File: src/rtl/vx_operand_gather_if.sv
// vx_operand_gather_if
//   Groups the three handshakes of the operand gather stage:
//     in_*  : issued instruction (valid/ready, payload, warp index, rs indices)
//     gpr_* : single GPR read port, response arrives one cycle after request
//     out_* : gathered operands toward dispatch (valid/ready)
//   master : upstream/GPR/downstream side (drives requests, GPR data, out_ready)
//   slave  : the gather stage itself
interface vx_operand_gather_if #(
    parameter int NUM_THREADS = 4,
    parameter int XLEN        = 32,
    parameter int NR_BITS     = 6,
    parameter int WIS_W       = 2,
    parameter int META_W      = 64
);
    logic                          in_valid;
    logic                          in_ready;
    logic [META_W-1:0]             in_meta;
    logic [WIS_W-1:0]              in_wis;
    logic [NR_BITS-1:0]            in_rs1;
    logic [NR_BITS-1:0]            in_rs2;
    logic [NR_BITS-1:0]            in_rs3;

    logic                          gpr_rd_valid;
    logic [WIS_W+NR_BITS-1:0]      gpr_rd_addr;
    logic [NUM_THREADS*XLEN-1:0]   gpr_rd_data;

    logic                          out_valid;
    logic                          out_ready;
    logic [META_W-1:0]             out_meta;
    logic [WIS_W-1:0]              out_wis;
    logic [NUM_THREADS*XLEN-1:0]   out_rs1_data;
    logic [NUM_THREADS*XLEN-1:0]   out_rs2_data;
    logic [NUM_THREADS*XLEN-1:0]   out_rs3_data;

    modport master (
        output in_valid, in_meta, in_wis, in_rs1, in_rs2, in_rs3,
        input  in_ready,
        input  gpr_rd_valid, gpr_rd_addr,
        output gpr_rd_data,
        input  out_valid, out_meta, out_wis, out_rs1_data, out_rs2_data, out_rs3_data,
        output out_ready
    );

    modport slave (
        input  in_valid, in_meta, in_wis, in_rs1, in_rs2, in_rs3,
        output in_ready,
        output gpr_rd_valid, gpr_rd_addr,
        input  gpr_rd_data,
        output out_valid, out_meta, out_wis, out_rs1_data, out_rs2_data, out_rs3_data,
        input  out_ready
    );
endinterface

File: src/rtl/vx_operand_gather.sv
// vx_operand_gather
//   Accepts one issued instruction, reads its nonzero source registers one
//   per cycle through a single 1-cycle-latency GPR read port (rs1 > rs2 > rs3),
//   then holds metadata plus gathered operand vectors on the out handshake.
//   Ports:
//     clk   : clock
//     reset : synchronous, active-high
//     bus   : vx_operand_gather_if.slave (in_*, gpr_*, out_* handshakes)
module vx_operand_gather #(
    parameter int NUM_THREADS = 4,
    parameter int XLEN        = 32,
    parameter int NR_BITS     = 6,
    parameter int WIS_W       = 2,
    parameter int META_W      = 64
) (
    input  logic               clk,
    input  logic               reset,
    vx_operand_gather_if.slave bus
);
    localparam int DW = NUM_THREADS * XLEN;

    typedef enum logic [1:0] {S_IDLE, S_READ, S_DRAIN, S_OUT} state_e;

    state_e              r_state, w_state_nxt;
    logic [META_W-1:0]   r_meta;
    logic [WIS_W-1:0]    r_wis;
    logic [NR_BITS-1:0]  r_rs   [3];
    logic [2:0]          r_pend;     // operands still to be requested
    logic [2:0]          r_tag;      // one-hot: operand whose response lands this cycle
    logic [DW-1:0]       r_opnd [3];

    logic [2:0]          w_pend_in;
    logic [2:0]          w_sel_oh;
    logic [NR_BITS-1:0]  w_sel_idx;
    logic                w_accept;
    logic                w_rd_valid;

    assign w_pend_in = {bus.in_rs3 != '0, bus.in_rs2 != '0, bus.in_rs1 != '0};
    assign w_accept  = (r_state == S_IDLE) && bus.in_valid;

    // Lowest pending operand wins; later assignments take priority.
    always_comb begin
        w_sel_oh  = 3'b100;
        w_sel_idx = r_rs[2];
        if (r_pend[1]) begin
            w_sel_oh  = 3'b010;
            w_sel_idx = r_rs[1];
        end
        if (r_pend[0]) begin
            w_sel_oh  = 3'b001;
            w_sel_idx = r_rs[0];
        end
    end

    always_ff @(posedge clk) begin
        if (reset) r_state <= S_IDLE;
        else       r_state <= w_state_nxt;
    end

    always_comb begin
        w_state_nxt   = r_state;
        bus.in_ready  = 1'b0;
        bus.out_valid = 1'b0;
        w_rd_valid    = 1'b0;
        case (r_state)
            S_IDLE: begin
                bus.in_ready = 1'b1;
                if (bus.in_valid) w_state_nxt = (|w_pend_in) ? S_READ : S_OUT;
            end
            S_READ: begin
                w_rd_valid = 1'b1;
                if ((r_pend & ~w_sel_oh) == 3'b000) w_state_nxt = S_DRAIN;
            end
            // last response is captured here; nothing else to do
            S_DRAIN: w_state_nxt = S_OUT;
            S_OUT: begin
                bus.out_valid = 1'b1;
                if (bus.out_ready) w_state_nxt = S_IDLE;
            end
        endcase
    end

    assign bus.gpr_rd_valid = w_rd_valid;
    assign bus.gpr_rd_addr  = w_rd_valid ? {r_wis, w_sel_idx} : '0;

    always_ff @(posedge clk) begin
        if (reset) begin
            r_meta <= '0;
            r_wis  <= '0;
            r_pend <= '0;
            r_tag  <= '0;
            for (int k = 0; k < 3; k++) begin
                r_rs[k]   <= '0;
                r_opnd[k] <= '0;
            end
        end else begin
            r_tag <= w_rd_valid ? w_sel_oh : 3'b000;
            for (int k = 0; k < 3; k++) begin
                if (r_tag[k]) r_opnd[k] <= bus.gpr_rd_data;
            end
            if (w_accept) begin
                r_meta  <= bus.in_meta;
                r_wis   <= bus.in_wis;
                r_rs[0] <= bus.in_rs1;
                r_rs[1] <= bus.in_rs2;
                r_rs[2] <= bus.in_rs3;
                r_pend  <= w_pend_in;
                for (int k = 0; k < 3; k++) r_opnd[k] <= '0;
            end else if (w_rd_valid) begin
                r_pend <= r_pend & ~w_sel_oh;
            end
        end
    end

    assign bus.out_meta     = r_meta;
    assign bus.out_wis      = r_wis;
    assign bus.out_rs1_data = r_opnd[0];
    assign bus.out_rs2_data = r_opnd[1];
    assign bus.out_rs3_data = r_opnd[2];
endmodule
File: src/flat_wrapper.sv
// flat-port wrapper written by rule: the top's interface ports become plain ports
module vx_operand_gather_flat 
#(
    parameter int NUM_THREADS = 4,
    parameter int XLEN        = 32,
    parameter int NR_BITS     = 6,
    parameter int WIS_W       = 2,
    parameter int META_W      = 64
)
  (clk, reset, bus_in_valid, bus_in_meta, bus_in_wis, bus_in_rs1, bus_in_rs2, bus_in_rs3, bus_in_ready, bus_gpr_rd_valid, bus_gpr_rd_addr, bus_gpr_rd_data, bus_out_valid, bus_out_meta, bus_out_wis, bus_out_rs1_data, bus_out_rs2_data, bus_out_rs3_data, bus_out_ready);
  vx_operand_gather_if #(.NUM_THREADS(NUM_THREADS), .XLEN(XLEN), .NR_BITS(NR_BITS), .WIS_W(WIS_W), .META_W(META_W)) bus_i ();
  input  logic clk;
  input  logic reset;
  input wire logic [$bits(bus_i.in_valid)-1:0] bus_in_valid;
  input wire logic [$bits(bus_i.in_meta)-1:0] bus_in_meta;
  input wire logic [$bits(bus_i.in_wis)-1:0] bus_in_wis;
  input wire logic [$bits(bus_i.in_rs1)-1:0] bus_in_rs1;
  input wire logic [$bits(bus_i.in_rs2)-1:0] bus_in_rs2;
  input wire logic [$bits(bus_i.in_rs3)-1:0] bus_in_rs3;
  output wire logic [$bits(bus_i.in_ready)-1:0] bus_in_ready;
  output wire logic [$bits(bus_i.gpr_rd_valid)-1:0] bus_gpr_rd_valid;
  output wire logic [$bits(bus_i.gpr_rd_addr)-1:0] bus_gpr_rd_addr;
  input wire logic [$bits(bus_i.gpr_rd_data)-1:0] bus_gpr_rd_data;
  output wire logic [$bits(bus_i.out_valid)-1:0] bus_out_valid;
  output wire logic [$bits(bus_i.out_meta)-1:0] bus_out_meta;
  output wire logic [$bits(bus_i.out_wis)-1:0] bus_out_wis;
  output wire logic [$bits(bus_i.out_rs1_data)-1:0] bus_out_rs1_data;
  output wire logic [$bits(bus_i.out_rs2_data)-1:0] bus_out_rs2_data;
  output wire logic [$bits(bus_i.out_rs3_data)-1:0] bus_out_rs3_data;
  input wire logic [$bits(bus_i.out_ready)-1:0] bus_out_ready;
  assign bus_i.in_valid = bus_in_valid;
  assign bus_i.in_meta = bus_in_meta;
  assign bus_i.in_wis = bus_in_wis;
  assign bus_i.in_rs1 = bus_in_rs1;
  assign bus_i.in_rs2 = bus_in_rs2;
  assign bus_i.in_rs3 = bus_in_rs3;
  assign bus_in_ready = bus_i.in_ready;
  assign bus_gpr_rd_valid = bus_i.gpr_rd_valid;
  assign bus_gpr_rd_addr = bus_i.gpr_rd_addr;
  assign bus_i.gpr_rd_data = bus_gpr_rd_data;
  assign bus_out_valid = bus_i.out_valid;
  assign bus_out_meta = bus_i.out_meta;
  assign bus_out_wis = bus_i.out_wis;
  assign bus_out_rs1_data = bus_i.out_rs1_data;
  assign bus_out_rs2_data = bus_i.out_rs2_data;
  assign bus_out_rs3_data = bus_i.out_rs3_data;
  assign bus_i.out_ready = bus_out_ready;
  vx_operand_gather #(.NUM_THREADS(NUM_THREADS), .XLEN(XLEN), .NR_BITS(NR_BITS), .WIS_W(WIS_W), .META_W(META_W)) u_core (.clk(clk), .reset(reset), .bus(bus_i));
endmodule
File: config.mk
export PLATFORM = ihp-sg13g2
export DESIGN_NAME = vx_operand_gather_flat
export DESIGN_NICKNAME = d
export VERILOG_FILES = /design/src/rtl/vx_operand_gather_if.sv /design/src/rtl/vx_operand_gather.sv /design/src/flat_wrapper.sv
export SDC_FILE = /design/constraint.sdc
export NUM_CORES = 1
export LEC_CHECK = 0
export BUFFER_PORTS_ARGS = -buffer_cell sg13g2_buf_2
export CAP_MARGIN = 20
export CORE_ASPECT_RATIO = 1.75
export CORE_MARGIN = 22
export CORE_UTILIZATION = 44
export DETAILED_ROUTE_END_ITERATION = 12
export GPL_TIMING_DRIVEN = 0
export PLACE_DENSITY = 0.76
export SLEW_MARGIN = 10
export SYNTH_ARGS = -nofsm -noshare
export SYNTH_HDL_FRONTEND = slang
export SYNTH_SLANG_ARGS = --single-unit
File: constraint.sdc
create_clock -name clk -period 1.5 [get_ports clk]
set_input_delay 0.3 -clock clk [delete_from_list [all_inputs] [get_ports clk]]
set_output_delay 0.3 -clock clk [all_outputs]
set_load 0.02 [all_outputs]
File: ihp-sg13g2_excerpts/config.mk
# From ihp-sg13g2/config.mk (excerpt)
# The design's config.mk overrides what is set with ?=.
export DONT_USE_CELLS += \
sg13g2_lgcp_1 \
sg13g2_sighold \
sg13g2_slgcp_1 \
sg13g2_dfrbp_2
export IO_PLACER_V ?= Metal2
export IO_PLACER_H ?= Metal3
export MIN_ROUTING_LAYER    ?= Metal2
export MAX_ROUTING_LAYER    ?= Metal5
File: ihp-sg13g2_excerpts/tech.lef
# From ihp-sg13g2/lef/sg13g2_tech.lef (excerpt)
LAYER Metal1
  TYPE ROUTING ;
  DIRECTION HORIZONTAL ;
  PITCH 0.42 ;
  WIDTH 0.16 ;
END Metal1
LAYER Metal2
  TYPE ROUTING ;
  DIRECTION VERTICAL ;
  PITCH 0.48 ;
  WIDTH 0.20 ;
END Metal2
LAYER Metal3
  TYPE ROUTING ;
  DIRECTION HORIZONTAL ;
  PITCH 0.42 ;
  WIDTH 0.20 ;
END Metal3
LAYER Metal4
  TYPE ROUTING ;
  DIRECTION VERTICAL ;
  PITCH 0.48 ;
  WIDTH 0.20 ;
END Metal4
LAYER Metal5
  TYPE ROUTING ;
  DIRECTION HORIZONTAL ;
  PITCH 0.42 ;
  WIDTH 0.20 ;
END Metal5
# From ihp-sg13g2/lef/sg13g2_stdcell.lef (excerpt)
SITE CoreSite
  CLASS CORE ;
  SIZE 0.48 BY 3.78 ;
END CoreSite
File: ihp-sg13g2_excerpts/setRC.tcl
# From ihp-sg13g2/setRC.tcl (excerpt)
# kohm/um and pF/um, for estimates until the routed wires are extracted.
set_layer_rc -layer Metal2 -resistance 2.53519E-03 -capacitance 1.69121E-04
set_layer_rc -layer Metal3 -resistance 1.54329E-03 -capacitance 1.82832E-04
set_layer_rc -layer Metal4 -resistance 6.31424E-04 -capacitance 1.66454E-04
set_layer_rc -layer Metal5 -resistance 6.84051E-04 -capacitance 8.57431E-05
set_wire_rc -signal -resistance 2.07259E-03 -capacitance 1.73072E-04
set_wire_rc -clock -resistance 2.48603E-03 -capacitance 1.44812E-04
File: ihp-sg13g2_excerpts/cells.lib
/* Parts of the Liberty data used for synthesis and timing (excerpt, values as in the source). It
   holds, for a selection of cell families, the type with the most total area after synthesis of the
   first run. It also covers part of the worst setup path after synthesis of the first run. Some of
   that path's arcs have their delay table, in full. Further tables are examples, with their first
   few index points only. Everything else is left out. */
/* ihp-sg13g2/lib/sg13g2_stdcell_typ_1p20V_25C.lib */
library (sg13g2_stdcell_typ_1p20V_25C) {
  delay_model : table_lookup;
  capacitive_load_unit (1,pf);
  leakage_power_unit : "1pW";
  time_unit : "1ns";
  voltage_unit : "1V";
  nom_temperature : 25;
  nom_voltage : 1.2;
  operating_conditions (sg13g2_stdcell_typ_1p20V_25C) {
    process : 1;
    temperature : 25;
    voltage : 1.2;
  }
  power_lut_template (POWER_7x7ds1) {
    variable_1 : input_transition_time;
    variable_2 : total_output_net_capacitance;
  }
  lu_table_template (TIMING_DELAY_7x7ds1) {
    variable_1 : input_net_transition;
    variable_2 : total_output_net_capacitance;
  }
  power_lut_template (passive_POWER_7x1ds1) {
    variable_1 : input_transition_time;
  }
  cell (sg13g2_a21oi_1) {
    area : 9.072;
    cell_leakage_power : 114.477;
    pin (Y) {
      direction : "output";
      function : "!((A1*A2)+B1)";
      internal_power () {
        related_pin : "B1";
        rise_power (POWER_7x7ds1) {
          index_1 ("0.0186, 0.0966, 0.174");
          index_2 ("0.001, 0.0234");
          values ( \
            "0.00220478, 0.00264468", \
            "0.00214634, 0.00240001", \
            "0.00229774, 0.00232475" \
          );
        }
      }
    }
    pin (A1) {
      direction : "input";
      capacitance : 0.00301392;
      rise_capacitance : 0.00298592;
      fall_capacitance : 0.00304192;
    }
    pin (A2) {
      direction : "input";
      capacitance : 0.00304949;
      rise_capacitance : 0.00309582;
      fall_capacitance : 0.00300316;
    }
    pin (B1) {
      direction : "input";
      capacitance : 0.00287829;
      rise_capacitance : 0.0029488;
      fall_capacitance : 0.00280779;
    }
  }
  cell (sg13g2_buf_16) {
    area : 45.36;
    cell_leakage_power : 1385.39;
    pin (X) {
      direction : "output";
      function : "A";
    }
    pin (A) {
      direction : "input";
      capacitance : 0.0170499;
      rise_capacitance : 0.0173358;
      fall_capacitance : 0.016764;
    }
  }
  cell (sg13g2_buf_8) {
    area : 23.5872;
    pin (X) {
      direction : "output";
      function : "A";
      timing () {
        related_pin : "A";
        timing_sense : positive_unate;
        timing_type : combinational;
        cell_rise (TIMING_DELAY_7x7ds1) {
          index_1 ("0.0186, 0.0966, 0.174, 0.3294, 0.6408, 1.263, 2.5074");
          index_2 ("0.001, 0.1872, 0.312, 0.5184, 0.864, 1.44, 2.4");
          values ( \
            "0.0558704, 0.128711, 0.172578, 0.244419, 0.365035, 0.565099, 0.898737", \
            "0.0936785, 0.167695, 0.211413, 0.283443, 0.403843, 0.604508, 0.938082", \
            "0.118276, 0.194256, 0.23788, 0.309986, 0.430223, 0.630608, 0.964049", \
            "0.153844, 0.234287, 0.277558, 0.348997, 0.468887, 0.668695, 1.00243", \
            "0.202884, 0.292883, 0.335451, 0.406911, 0.526009, 0.725633, 1.05896", \
            "0.269509, 0.377137, 0.419155, 0.489546, 0.608051, 0.806617, 1.13888", \
            "0.359444, 0.487487, 0.536873, 0.606497, 0.725066, 0.923544, 1.25452" \
          );
        }
      }
    }
    pin (A) {
      direction : "input";
      capacitance : 0.00856578;
      rise_capacitance : 0.00870885;
      fall_capacitance : 0.00842272;
    }
  }
  cell (sg13g2_dfrbpq_1) {
    area : 48.9888;
    cell_leakage_power : 510.516;
    pin (Q) {
      direction : "output";
      function : "IQ";
      timing () {
        related_pin : "CLK";
        timing_sense : non_unate;
        timing_type : rising_edge;
        cell_fall (TIMING_DELAY_7x7ds1) {
          index_1 ("0.0186, 0.0966, 0.174, 0.3294, 0.6408, 1.263, 2.5074");
          index_2 ("0.001, 0.0234, 0.039, 0.0648, 0.108, 0.18, 0.3");
          values ( \
            "0.154285, 0.209118, 0.243731, 0.300859, 0.396453, 0.555453, 0.820278", \
            "0.191894, 0.246853, 0.281603, 0.338701, 0.434144, 0.593605, 0.857955", \
            "0.217177, 0.272107, 0.306819, 0.363899, 0.459339, 0.618299, 0.883161", \
            "0.253708, 0.308658, 0.343414, 0.400468, 0.495945, 0.654813, 0.919667", \
            "0.304544, 0.359502, 0.394272, 0.451322, 0.546755, 0.705678, 0.97054", \
            "0.373717, 0.428682, 0.463415, 0.520528, 0.615938, 0.774976, 1.03977", \
            "0.460282, 0.51517, 0.549932, 0.607023, 0.702482, 0.861511, 1.12629" \
          );
        }
      }
    }
    pin (CLK) {
      direction : "input";
      capacitance : 0.00276968;
      rise_capacitance : 0.00296935;
      fall_capacitance : 0.00253673;
      internal_power () {
        rise_power (passive_POWER_7x1ds1) {
          index_1 ("0.0186, 0.0966, 0.174");
          values ( \
            "0.0110468, 0.0106605, 0.0106869" \
          );
        }
      }
    }
    pin (D) {
      direction : "input";
      capacitance : 0.00141962;
      rise_capacitance : 0.00140953;
      fall_capacitance : 0.00142972;
    }
    pin (RESET_B) {
      direction : "input";
      capacitance : 0.00508666;
      rise_capacitance : 0.00509659;
      fall_capacitance : 0.00507838;
    }
    ff (IQ,IQN) {
      clear : "RESET_B'";
      clocked_on : "CLK";
      next_state : "D";
    }
  }
  cell (sg13g2_nor2_2) {
    area : 10.8864;
    pin (Y) {
      direction : "output";
      function : "!(A+B)";
      timing () {
        related_pin : "B";
        timing_sense : negative_unate;
        timing_type : combinational;
        cell_rise (TIMING_DELAY_7x7ds1) {
          index_1 ("0.0186, 0.0966, 0.174, 0.3294, 0.6408, 1.263, 2.5074");
          index_2 ("0.001, 0.0234, 0.039, 0.0648, 0.108, 0.18, 0.3");
          values ( \
            "0.0310609, 0.0993172, 0.144975, 0.219761, 0.344584, 0.552478, 0.899323", \
            "0.0515849, 0.133242, 0.179925, 0.255235, 0.380412, 0.588677, 0.935714", \
            "0.062146, 0.161613, 0.212425, 0.289809, 0.415365, 0.623506, 0.970105", \
            "0.0767924, 0.204997, 0.266687, 0.354271, 0.486423, 0.696637, 1.04305", \
            "0.0960221, 0.26652, 0.346924, 0.456857, 0.612191, 0.839146, 1.19266", \
            "0.121341, 0.34647, 0.454533, 0.599503, 0.797765, 1.07213, 1.46405", \
            "0.153764, 0.45101, 0.594452, 0.790402, 1.05603, 1.41106, 1.90204" \
          );
        }
      }
    }
    pin (A) {
      direction : "input";
      capacitance : 0.00580332;
      rise_capacitance : 0.0057576;
      fall_capacitance : 0.00584904;
    }
    pin (B) {
      direction : "input";
      capacitance : 0.00560432;
      rise_capacitance : 0.00575112;
      fall_capacitance : 0.00545751;
    }
  }
  cell (sg13g2_nor2b_1) {
    area : 9.072;
    cell_leakage_power : 130.258;
    pin (Y) {
      direction : "output";
      function : "!(A+!B_N)";
    }
    pin (A) {
      direction : "input";
      capacitance : 0.00292348;
      rise_capacitance : 0.00299738;
      fall_capacitance : 0.00284958;
    }
    pin (B_N) {
      direction : "input";
      capacitance : 0.00226593;
      rise_capacitance : 0.00229613;
      fall_capacitance : 0.00223574;
    }
  }
}
# The excerpt's cells in the synthesized netlist of the first run
synth_cell_usage:
  columns: ["cell", "n", "area_um2"]
  rows:
  - ["dfrbpq_1", 476, 23318.7]
  - ["a21oi_1", 479, 4345.5]
  - ["nor2b_1", 384, 3483.6]
  - ["buf_16", 35, 1587.6]
  - ["buf_8", 14, 330.2]
  - ["nor2_2", 1, 10.9]
  - ["other types (19)", 726, 5521.2]
  - ["total", 2115, 38597.7]

# Cell delays on the worst setup path before layout of the first run
# No wires, ideal clock.
synth_launch:
  path_type: "reg2reg"
  launch_clk_at_ns: 0.0000
synth_arcs:
  columns: ["cell", "pins", "edges", "input_slew_ns", "load_pF", "cell_delay_ns", "t_out_ns"]
  rows:
  - ["dfrbpq_1", "CLK to Q", "rise to fall", 0.0000, 0.0084, 0.1635, 0.1635]
  - ["buf_8", "A to X", "fall to fall", 0.0358, 0.0195, 0.0778, 0.2412]
  - ["nor2_2", "B to Y", "fall to rise", 0.0235, 0.0350, 0.1354, 0.3766]
  - ["nand2_2", "B to Y", "rise to fall", 0.1605, 0.0036, 0.0755, 0.4521]
  - ["buf_4", "A to X", "fall to fall", 0.0396, 0.0220, 0.0871, 0.5392]
  - ["nand2b_2", "B to Y", "fall to rise", 0.0323, 0.0087, 0.0353, 0.5745]
  - ["buf_8", "A to X", "rise to rise", 0.0351, 0.0771, 0.0937, 0.6683]
  - ["buf_16", "A to X", "rise to rise", 0.0517, 0.1734, 0.1063, 0.7746]
  - ["buf_16", "A to X", "rise to rise", 0.0574, 0.0301, 0.0805, 0.8551]
  - ["nor2_1", "A to Y", "rise to fall", 0.0233, 0.0014, 0.0277, 0.8828]
synth_path_end:
  arrival_ns: 0.8828
  required_ns: 1.3824
  setup_slack_ns: 0.4995

==> results of run 1 <==
## power by group
part / internal [W] / switching (W)
logic: 0.00110 / 0.00154
clock network: 0.00785 / 0.00398
registers: 0.0176 / 0.000111
total: 0.0266 / 0.00563
## registers in the layout (all words and copies together) (netlist names)
signal,count
u_core.bus.out_wis,2
u_core.r_opnd,384
u_core.r_rs,18
u_core.bus.out_meta,64
u_core.r_state,2
u_core.r_tag,3
u_core.r_pend,3
## worst max path at each step
stage / to / slack, ns / from / cells after the start
floorplan: u_core.r_opnd[0][10]$_SDFFE_PP0P_ / 0.50 / u_core.r_state[0]$_SDFFE_PP0P_ / 9
global placement: u_core.r_opnd[0][347]$_SDFFE_PP0P_ / 0.31 / bus_in_valid / 8
detailed placement: u_core.r_opnd[0][6]$_SDFFE_PP0P_ / -0.70 / bus_in_valid / 10
CTS: u_core.bus.out_meta[10]$_SDFFE_PP0P_ / 0.004 / u_core.r_state[0]$_SDFFE_PP0P_ / 10
global route: u_core.bus.out_meta[17]$_SDFFE_PP0P_ / 0.002 / u_core.r_state[0]$_SDFFE_PP0P_ / 10
finish: u_core.r_opnd[0][368]$_SDFFE_PP0P_ / 0.07 / u_core.r_state[0]$_SDFFE_PP0P_ / 11
## metal layers
layer / vias to the layer above / routed length, microns / share of wire / track usage
Metal1: 9548 / - / - / -
Metal2: 8801 / 59300 / 0.50 / 0.313
Metal3: 522 / 53700 / 0.46 / 0.209
Metal4: 8 / 4580 / 0.039 / 0.00662
Metal5: - / 62 / 0.00053 / 0
## kinds of logic (layout without fill, tap and decap cells)
family / after synthesis / after routing
AO/OA/AOI/OAI: 487 / 487
buffers and inverters: 168 / 1085
flip-flops: 476 / 476
multiplexers: 6 / 6
other: 1 / 476
AND/OR/NAND/NOR: 977 / 977
## per-stage QoR
step | hold WS [ns] | instance area [sq um] | setup TNS (ns) | std cells | utilization
CTS | 0.0893 | 53100 | 0 | 3507 | 0.610
global route | 0.0840 | 53200 | 0 | 3507 | 0.611
finish | 0.153 | 53200 | 0 | 3507 | 0.611
global placement | 0.286 | 48200 | 0 | 3266 | 0.553
floorplan | 0.277 | 42000 | 0 | 2590 | -
detailed placement | 0.287 | 49300 | -132.62 | 3423 | 0.566
## layout make-up
type / count / area [sq um]
tie: 476 / 3450
timing repair buffer: 835 / 7460
sequential: 476 / 23300
multi-input combinational: 1470 / 12400
fill: 4541 / 33900
clock inverter: 1 / 10.9
buffer: 164 / 2860
inverter: 4 / 27.2
clock buffer: 81 / 3670
## cells in the mapped netlist
cell type	number
nor2b_1	384
inv_1	4
nand2_2	1
dfrbpq_1	476
buf_1	84
and3_1	2
nor2_2	1
a21o_1	2
nand2b_1	3
nand2_1	182
nand4_1	1
nor4_1	5
o21ai_1	6
nand3_1	2
and2_1	4
nand2b_2	1
nor2_1	390
buf_4	10
tiehi	1
buf_8	14
buf_16	35
mux2_1	6
nor3_1	1
buf_2	21
a21oi_1	479
## critical path, cell delays in order, from the launching register on
cell and delay, ns:
dfrbpq_1 0.18, buf_8 0.08, nor2_2 0.11, nand2_2 0.07
buf_4 0.10, nand2b_2 0.05, buf_8 0.10, buf_16 0.09
buf_8 0.14, buf_16 0.10, buf_1 0.19, nor2_1 0.10
## placed cells by master (no fill, tap or decap)
master	count
a21o_1	2
a21oi_1	477
a21oi_2	2
and2_1	4
and3_1	2
buf_1	202
buf_16	116
buf_2	729
buf_4	14
buf_8	19
dfrbpq_1	476
inv_1	3
inv_4	2
mux2_1	6
nand2_1	182
nand2_2	1
nand2b_1	3
nand2b_2	1
nand3_1	2
nand4_1	1
nor2_1	390
nor2_2	1
nor2b_1	384
nor3_1	1
nor4_1	5
o21ai_1	6
tiehi	476
## what timing repair did
action,4_1_cts,5_1_grt
hold endpoints to repair,0,0
setup buffers,2,0
gates resized for setup,23,36
endpoints found under the setup margin,318,235
pin swaps,0,1
==> Implementation_results.wiki, run 1 <==
{| class="wikitable"
! Metric !! Value
|-
| Setup slack after layout || 0.0690 ns
|-
| FF-to-FF setup slack || 0.07 ns
|-
| CP arrival || 1.62 ns
|-
| Unrepaired setup endpoints after global routing || no
|-
| # clock sinks || 476
|-
| Final Cycle Share || 0.954
|-
| Mapped Cells || 2115
|-
| Vias in the first global route || 19068
|-
| Number of nets in the layout || 3720
|-
| Post-placement setup slack || -0.700 ns
|-
| Most area-hungry cell type in the Yosys netlist || dfrbpq_1
|-
| N_taps || 0
|-
| Source of the worst register-to-register timing path || u_core.r_state[0]$_SDFFE_PP0P_
|-
| Warnings from Yosys || 1
|-
| Cell Rows || 103
|-
| VDD IR max || 25500 uV
|-
| Cell Pwr Density || 605 nW/um^2
|-
| Area share of xor/xnor cells in the synthesized design || 0
|-
| Share of the synthesized area in compound gates (AO/OA/AOI/OAI) || 0.115
|-
| Largest family of logic cells by synthesized area || simple AND/OR/NAND/NOR gates
|-
| Via-to-Cell Ratio || 5.38
|-
| Synthesized area divided by synthesized cell count || 18.2 sq um
|-
| H-tree Lvls || 4
|-
| Violations in the final reports || max-fanout violations
|-
| Finish-stage setup viols || 0
|-
| Share of layout cells above drive strength 1 || 0.252
|-
| Post-cts hold buffer count || 0
|-
| TritonCTS clock tree || built
|-
| Wirelength per Cell || 33.5 microns
|-
| Share of the synthesized area in the top cell type || 0.604
|-
| Tot GR Track Use || 0.129
|-
| Number of remaining DRC errors || 0
|-
| Final Slew Violations || 0
|-
| Number of antenna violations at the first check in global routing || 0
|-
| Clk Latency, worst-skew pair || 0.32 ns
|-
| Result of the run || finished with violations
|-
| Number of hold violations in the final report || 0
|-
| Leakage dissipation || 2460 nW
|-
| Highest Clock Rate || 0.699 GHz
|-
| Sequential cell area fraction in the yosys report || 0.604
|-
| Min-Delay Path Depth || 3
|-
| Number of vias in the routed layout || 18879
|-
| First-pass GRT wire length || 164000 microns
|-
| Worst relative slew slack || 0.895
|-
| Pin slew with the least headroom to its limit || 0.262 ns
|-
| Master cell of the clock root buffer || buf_16
|-
| Highest net fanout along the worst path || 8
|-
| Number of cell instances on the worst register-to-register path || 11
|-
| Number of distinct library cells after synthesis || 25
|-
| Post-synthesis instance area || 38600 sq um
|-
| Clock transition at the registers of the reported paths || 0.02 ns
|-
| Synth-to-Final Area Change || 37.8%
|-
| Initial DRC count || 1124
|-
| Required time at the endpoint of the critical path || 1.69 ns
|-
| Most area-consuming cells after synthesis || dfrbpq_1 60%, a21oi_1 11%, nor2b_1 9.0%
|-
| Core Footprint || 87100 sq um
|-
| Number of max-fanout violations in the final report || 1
|-
| Area fraction in and, or, nand and nor cells after synthesis || 0.203
|-
| Multiplexer share of the synthesized area || 0.00282
|-
| Synthesis-stage register bit count || 476
|-
| IO Pins || 677
|-
| Total wire length after detailed routing || 118000 microns
|-
| CTS Buffer Depth || 3
|-
| Chip Height || 436 microns
|-
| Shortest period the worst path allows || 1.43 ns
|-
| Number of max-cap violations || 0
|-
| WHS Endpoint || u_core.bus.out_meta[13]$_SDFFE_PP0P_
|-
| Count of antenna-violating nets left after detailed routing || 0
|-
| TritonRoute pass-1 iters || 5
|-
| Kind of start point of the critical path || flop
|-
| Total Die Area || 117000 sq um
|-
| Ant. Diodes || 0
|-
| Post-DP HPWL || 98400 microns
|-
| Overall power of the completed layout || 0.0322 W
|-
| Type of the worst setup path || flop to flop
|-
| Initial core utilization || 0.443
|-
| Worst min-delay path class || primary input to flop
|-
| Critical path endpoint category || flop
|-
| Maximum number of pins on one net before global-route repair || 17
|-
| Capturing point of the worst reg2reg path || u_core.r_opnd[0][368]$_SDFFE_PP0P_
|-
| Gr ovfl total || 0
|-
| GPL Wtd Cong || 0.677
|-
| CTS Buf Count || 77
|-
| Chip width || 268 microns
|-
| Final clock skew || 0.0110 ns
|-
| Startpoint of the worst hold path || bus_in_meta[13]
|-
| Port bufs || 676
|}
No activity file was read; power rests on OpenSTA's default activity.
==> run 2: changes to the inputs <==
Settings changed: ABC_AREA set to 1, BUFFER_PORTS_ARGS -buffer_cell sg13g2_buf_2 to -buffer_cell sg13g2_buf_1.
==> run 2 against run 1 <==
Effect of this change:
- the run still ends with max-fanout violations unresolved
- area after synthesis up 3.9%
- synthesized cell count up 13%
- first-iteration DRC count up 51%
- largest power group unchanged
==> Implementation_results.wiki, run 2 <==
{| class="wikitable"
! Metric !! Value
|-
| Slowest stage cell on the critical path || dfrbpq_2
|-
| Chip width || 272 microns (+1.6%)
|-
| Number of max-fanout violations in the final report || 1 (unchanged)
|-
| Highest Clock Rate || 0.701 GHz (+0.35%)
|-
| VDD IR max || 10300 uV (-60%)
|-
| Share of the synthesized area in compound gates (AO/OA/AOI/OAI) || 0.146 (+0.0318)
|-
| Master cell of the clock root buffer || buf_16
|-
| Largest family of logic cells by synthesized area || simple AND/OR/NAND/NOR gates
|-
| Number of remaining DRC errors || 0 (unchanged)
|-
| Count of antenna-violating nets left after detailed routing || 0 (unchanged)
|-
| Clock transition at the registers of the reported paths || 0.02 ns (about the same)
|-
| Final Instance Count excl. Fillers || 3831 (+9.2%)
|-
| Mapped Cells || 2395 (+13%)
|-
| Worst min-delay path class || primary input to flop
|-
| CP arrival || 1.60 ns (-0.02 ns)
|-
| Post-placement cell count || 3706 (+8.3%)
|-
| Maximum number of pins on one net before global-route repair || 17 (unchanged)
|-
| Port bufs || 675 (-0.15%)
|-
| Number of vias in the routed layout || 20610 (+9.2%)
|-
| Vias in the first global route || 20409 (+7.0%)
|-
| First-pass GRT wire length || 170000 microns (+3.4%)
|-
| H-tree Lvls || 4 (unchanged)
|-
| Cell type group with the largest total delay on the critical path || buffers and inverters
|-
| Critical path endpoint category || flop
|-
| Number of distinct library cells after synthesis || 23 (-8.0%)
|-
| Wirelength per Cell || 32.0 microns (-4.6%)
|-
| Share of layout cells above drive strength 1 || 0.117 (-0.136)
|-
| Setup_tns || 0 ns (unchanged)
|-
| # clock sinks || 476 (unchanged)
|-
| N_taps || 0 (unchanged)
|-
| Final clock skew || 0.0157 ns (+0.00473 ns)
|-
| Crit-path max cell delay || 0.19 ns (about the same)
|-
| CTS Buf Count || 77 (unchanged)
|-
| Number of max-cap violations || 0 (unchanged)
|-
| Area fraction in and, or, nand and nor cells after synthesis || 0.149 (-0.0548)
|-
| Number of antenna violations at the first check in global routing || 0 (unchanged)
|-
| Synthesis-stage register bit count || 476 (unchanged)
|-
| Number of flip-flops in the largest register || 384 (unchanged)
|-
| Finish-stage setup viols || 0 (unchanged)
|-
| Synthesized area divided by synthesized cell count || 16.7 sq um (-8.3%)
|-
| Type of the worst setup path || flop to flop
|-
| Ant. Diodes || 0 (unchanged)
|-
| Area share of xor/xnor cells in the synthesized design || 0 (unchanged)
|-
| Clk Latency, worst-skew pair || 0.33 ns (about the same)
|-
| Number of nets in the layout || 4044 (+8.7%)
|-
| CTS Buffer Depth || 3 (unchanged)
|-
| Largest Register || u_core.r_opnd
|-
| Chip Height || 443 microns (+1.7%)
|-
| Warnings from Yosys || 1 (unchanged)
|-
| Tot GR Track Use || 0.130 (+0.000171)
|-
| Required time at the endpoint of the critical path || 1.68 ns (about the same)
|-
| Initial DRC count || 1698 (+51%)
|-
| Post-cts hold buffer count || 0 (unchanged)
|-
| Total wire length after detailed routing || 123000 microns (+4.2%)
|-
| Primary flip-flop cell chosen by synthesis mapping || dfrbpq_1
|-
| Initial core utilization || 0.443 (about the same)
|-
| Post-DP HPWL || 100000 microns (+2.0%)
|-
| Pin slew with the least headroom to its limit || 0.282 ns (+0.0197 ns)
|-
| Gr ovfl total || 0 (unchanged)
|-
| Violations in the final reports || max-fanout violations
|-
| Core Footprint || 90500 sq um (+3.9%)
|-
| Shortest period the worst path allows || 1.43 ns (-0.00504 ns)
|-
| Most area-hungry cell type in the Yosys netlist || dfrbpq_1
|-
| Final Cycle Share || 0.951 (-0.00336)
|-
| Cell with the most instances after synthesis || nand2_1
|-
| Multiplexer share of the synthesized area || 0 (-0.00282)
|-
| IO Pins || 677 (unchanged)
|-
| Via-to-Cell Ratio || 5.38 (about the same)
|-
| Leakage dissipation || 2580 nW (+4.8%)
|-
| TritonCTS clock tree || built
|-
| Share of the synthesized area in the top cell type || 0.582 (-0.0226)
|-
| GPL Wtd Cong || 0.645 (-4.6%)
|-
| Result of the run || finished with violations
|-
| Most frequent cells in the layout || 846 x buf_1, 613 x nand2_1, 476 x tiehi
|-
| Kind of start point of the critical path || flop
|-
| Synth-to-Final Area Change || 37.1%
|-
| Post-synthesis instance area || 40100 sq um (+3.9%)
|-
| Cell Pwr Density || 610 nW/um^2 (+0.73%)
|-
| Total Die Area || 121000 sq um (+3.4%)
|-
| Most used standard cells in the synthesized netlist || 615 x nand2_1, 476 x dfrbpq_1, 349 x inv_1
|-
| Final Slew Violations || 0 (unchanged)
|-
| Cell Chain, Critical Path || nor2_2 > inv_2 > nor2_2 > inv_4 > nor2_2 > buf_8 > buf_8 > buf_4 > buf_8 > buf_2 > nand2_1 > o21ai_1
|-
| Highest net fanout along the worst path || 8 (unchanged)
|-
| Most common cell after layout, fill and taps aside || buf_1
|-
| Unrepaired setup endpoints after global routing || yes
|-
| Worst relative slew slack || 0.888 (-0.00788)
|-
| Count of buffering cells on the critical path with inverters included || 7 (unchanged)
|-
| Number of inserted filler cells in the final layout || 4712 (+3.8%)
|-
| Sequential cell area fraction in the yosys report || 0.582 (-0.0226)
|-
| Number of hold violations in the final report || 0 (unchanged)
|-
| TritonRoute pass-1 iters || 4 (-1)
|-
| Cell Rows || 105 (+1.9%)
|-
| Most area-consuming cells after synthesis || dfrbpq_1 58%, nand2_1 11%, a21oi_1 7.7%
|}
==> run 2: path summary, 6_finish.rpt <==
path / slack [ns] / start / cells past startpoint / endpoint
max: 0.07 / u_core.r_state[1]$_SDFFE_PP0P_ / 12 / u_core.r_rs[0][14]$_SDFFCE_PN0P_
min: 0.13 / bus_in_meta[40] / 3 / u_core.bus.out_meta[40]$_SDFFE_PP0P_
max reg2reg: 0.07 / u_core.r_state[1]$_SDFFE_PP0P_ / 12 / u_core.r_rs[0][14]$_SDFFCE_PN0P_
min reg2reg: 0.29 / u_core.bus.out_meta[38]$_SDFFE_PP0P_ / 2 / u_core.bus.out_meta[38]$_SDFFE_PP0P_
==> run 2: layout make-up <==
type	instances	area, sq um	area share
flip-flops and latches	476	23300	0.424
multi-input cells	1395	12200	0.222
repair buffers	883	7390	0.134
clock buffers	81	3670	0.0668
tie cells	476	3450	0.0628
plain buffers	168	2980	0.0542
inverters	351	1930	0.0351
clock inverters	1	10.9	0.000198
==> run 2: tightest hold or removal path: cells and delay by family <==
kind                   cells  cell delay [ns]
buffers and inverters      1             0.05
AO/OA/AOI/OAI              1             0.04
AND/OR/NAND/NOR            1             0.04
==> run 2: timing repair <==
action | in CTS | in global routing
gates cloned | 0 | 0
setup buffers | 36 | 17
pin swaps | 2 | 5
setup endpoints to repair | 469 | 370
gates resized for setup | 188 | 89
==> run 2: per-stage QoR <==
step | power (W) | hold slack (ns) | utilization | setup WS (ns) | area, sq um
2_1_floorplan | 0.0201 | 0.277 | - | 0.365 | 43500
3_3_place_gp | 0.0212 | 0.285 | 0.535 | -0.0288 | 48400
3_5_place_dp | 0.0215 | 0.291 | 0.548 | -2.25 | 49600
4_1_cts | 0.0334 | 0.0527 | 0.603 | -0.0231 | 54500
5_1_grt | 0.0343 | 0.0341 | 0.608 | -0.0486 | 55000
6_report | 0.0335 | 0.133 | 0.608 | 0.0741 | 55000
==> run 2: routing by layer <==
metal	vias to the layer above	routed length, microns	GRT usage
Metal5	-	23	0
Metal4	4	7480	0.0126
Metal3	722	55800	0.205
Metal2	9623	59200	0.312
Metal1	10261	-	-
==> run 2: cell families after synthesis <==
family	count (synthesis)
and+or+nand+nor	782
AOI/OAI and AO/OA	613
buffers and inverters	523
DFF	476
other	1
==> run 2: where the power goes <==
| part | switching (W) | total, W | internal (W) |
|---|---|---|---|
| Combinational | 0.00216 | 0.00353 | 0.00137 |
| Sequential | 0.000189 | 0.0181 | 0.0179 |
| Clock | 0.00402 | 0.0119 | 0.00785 |
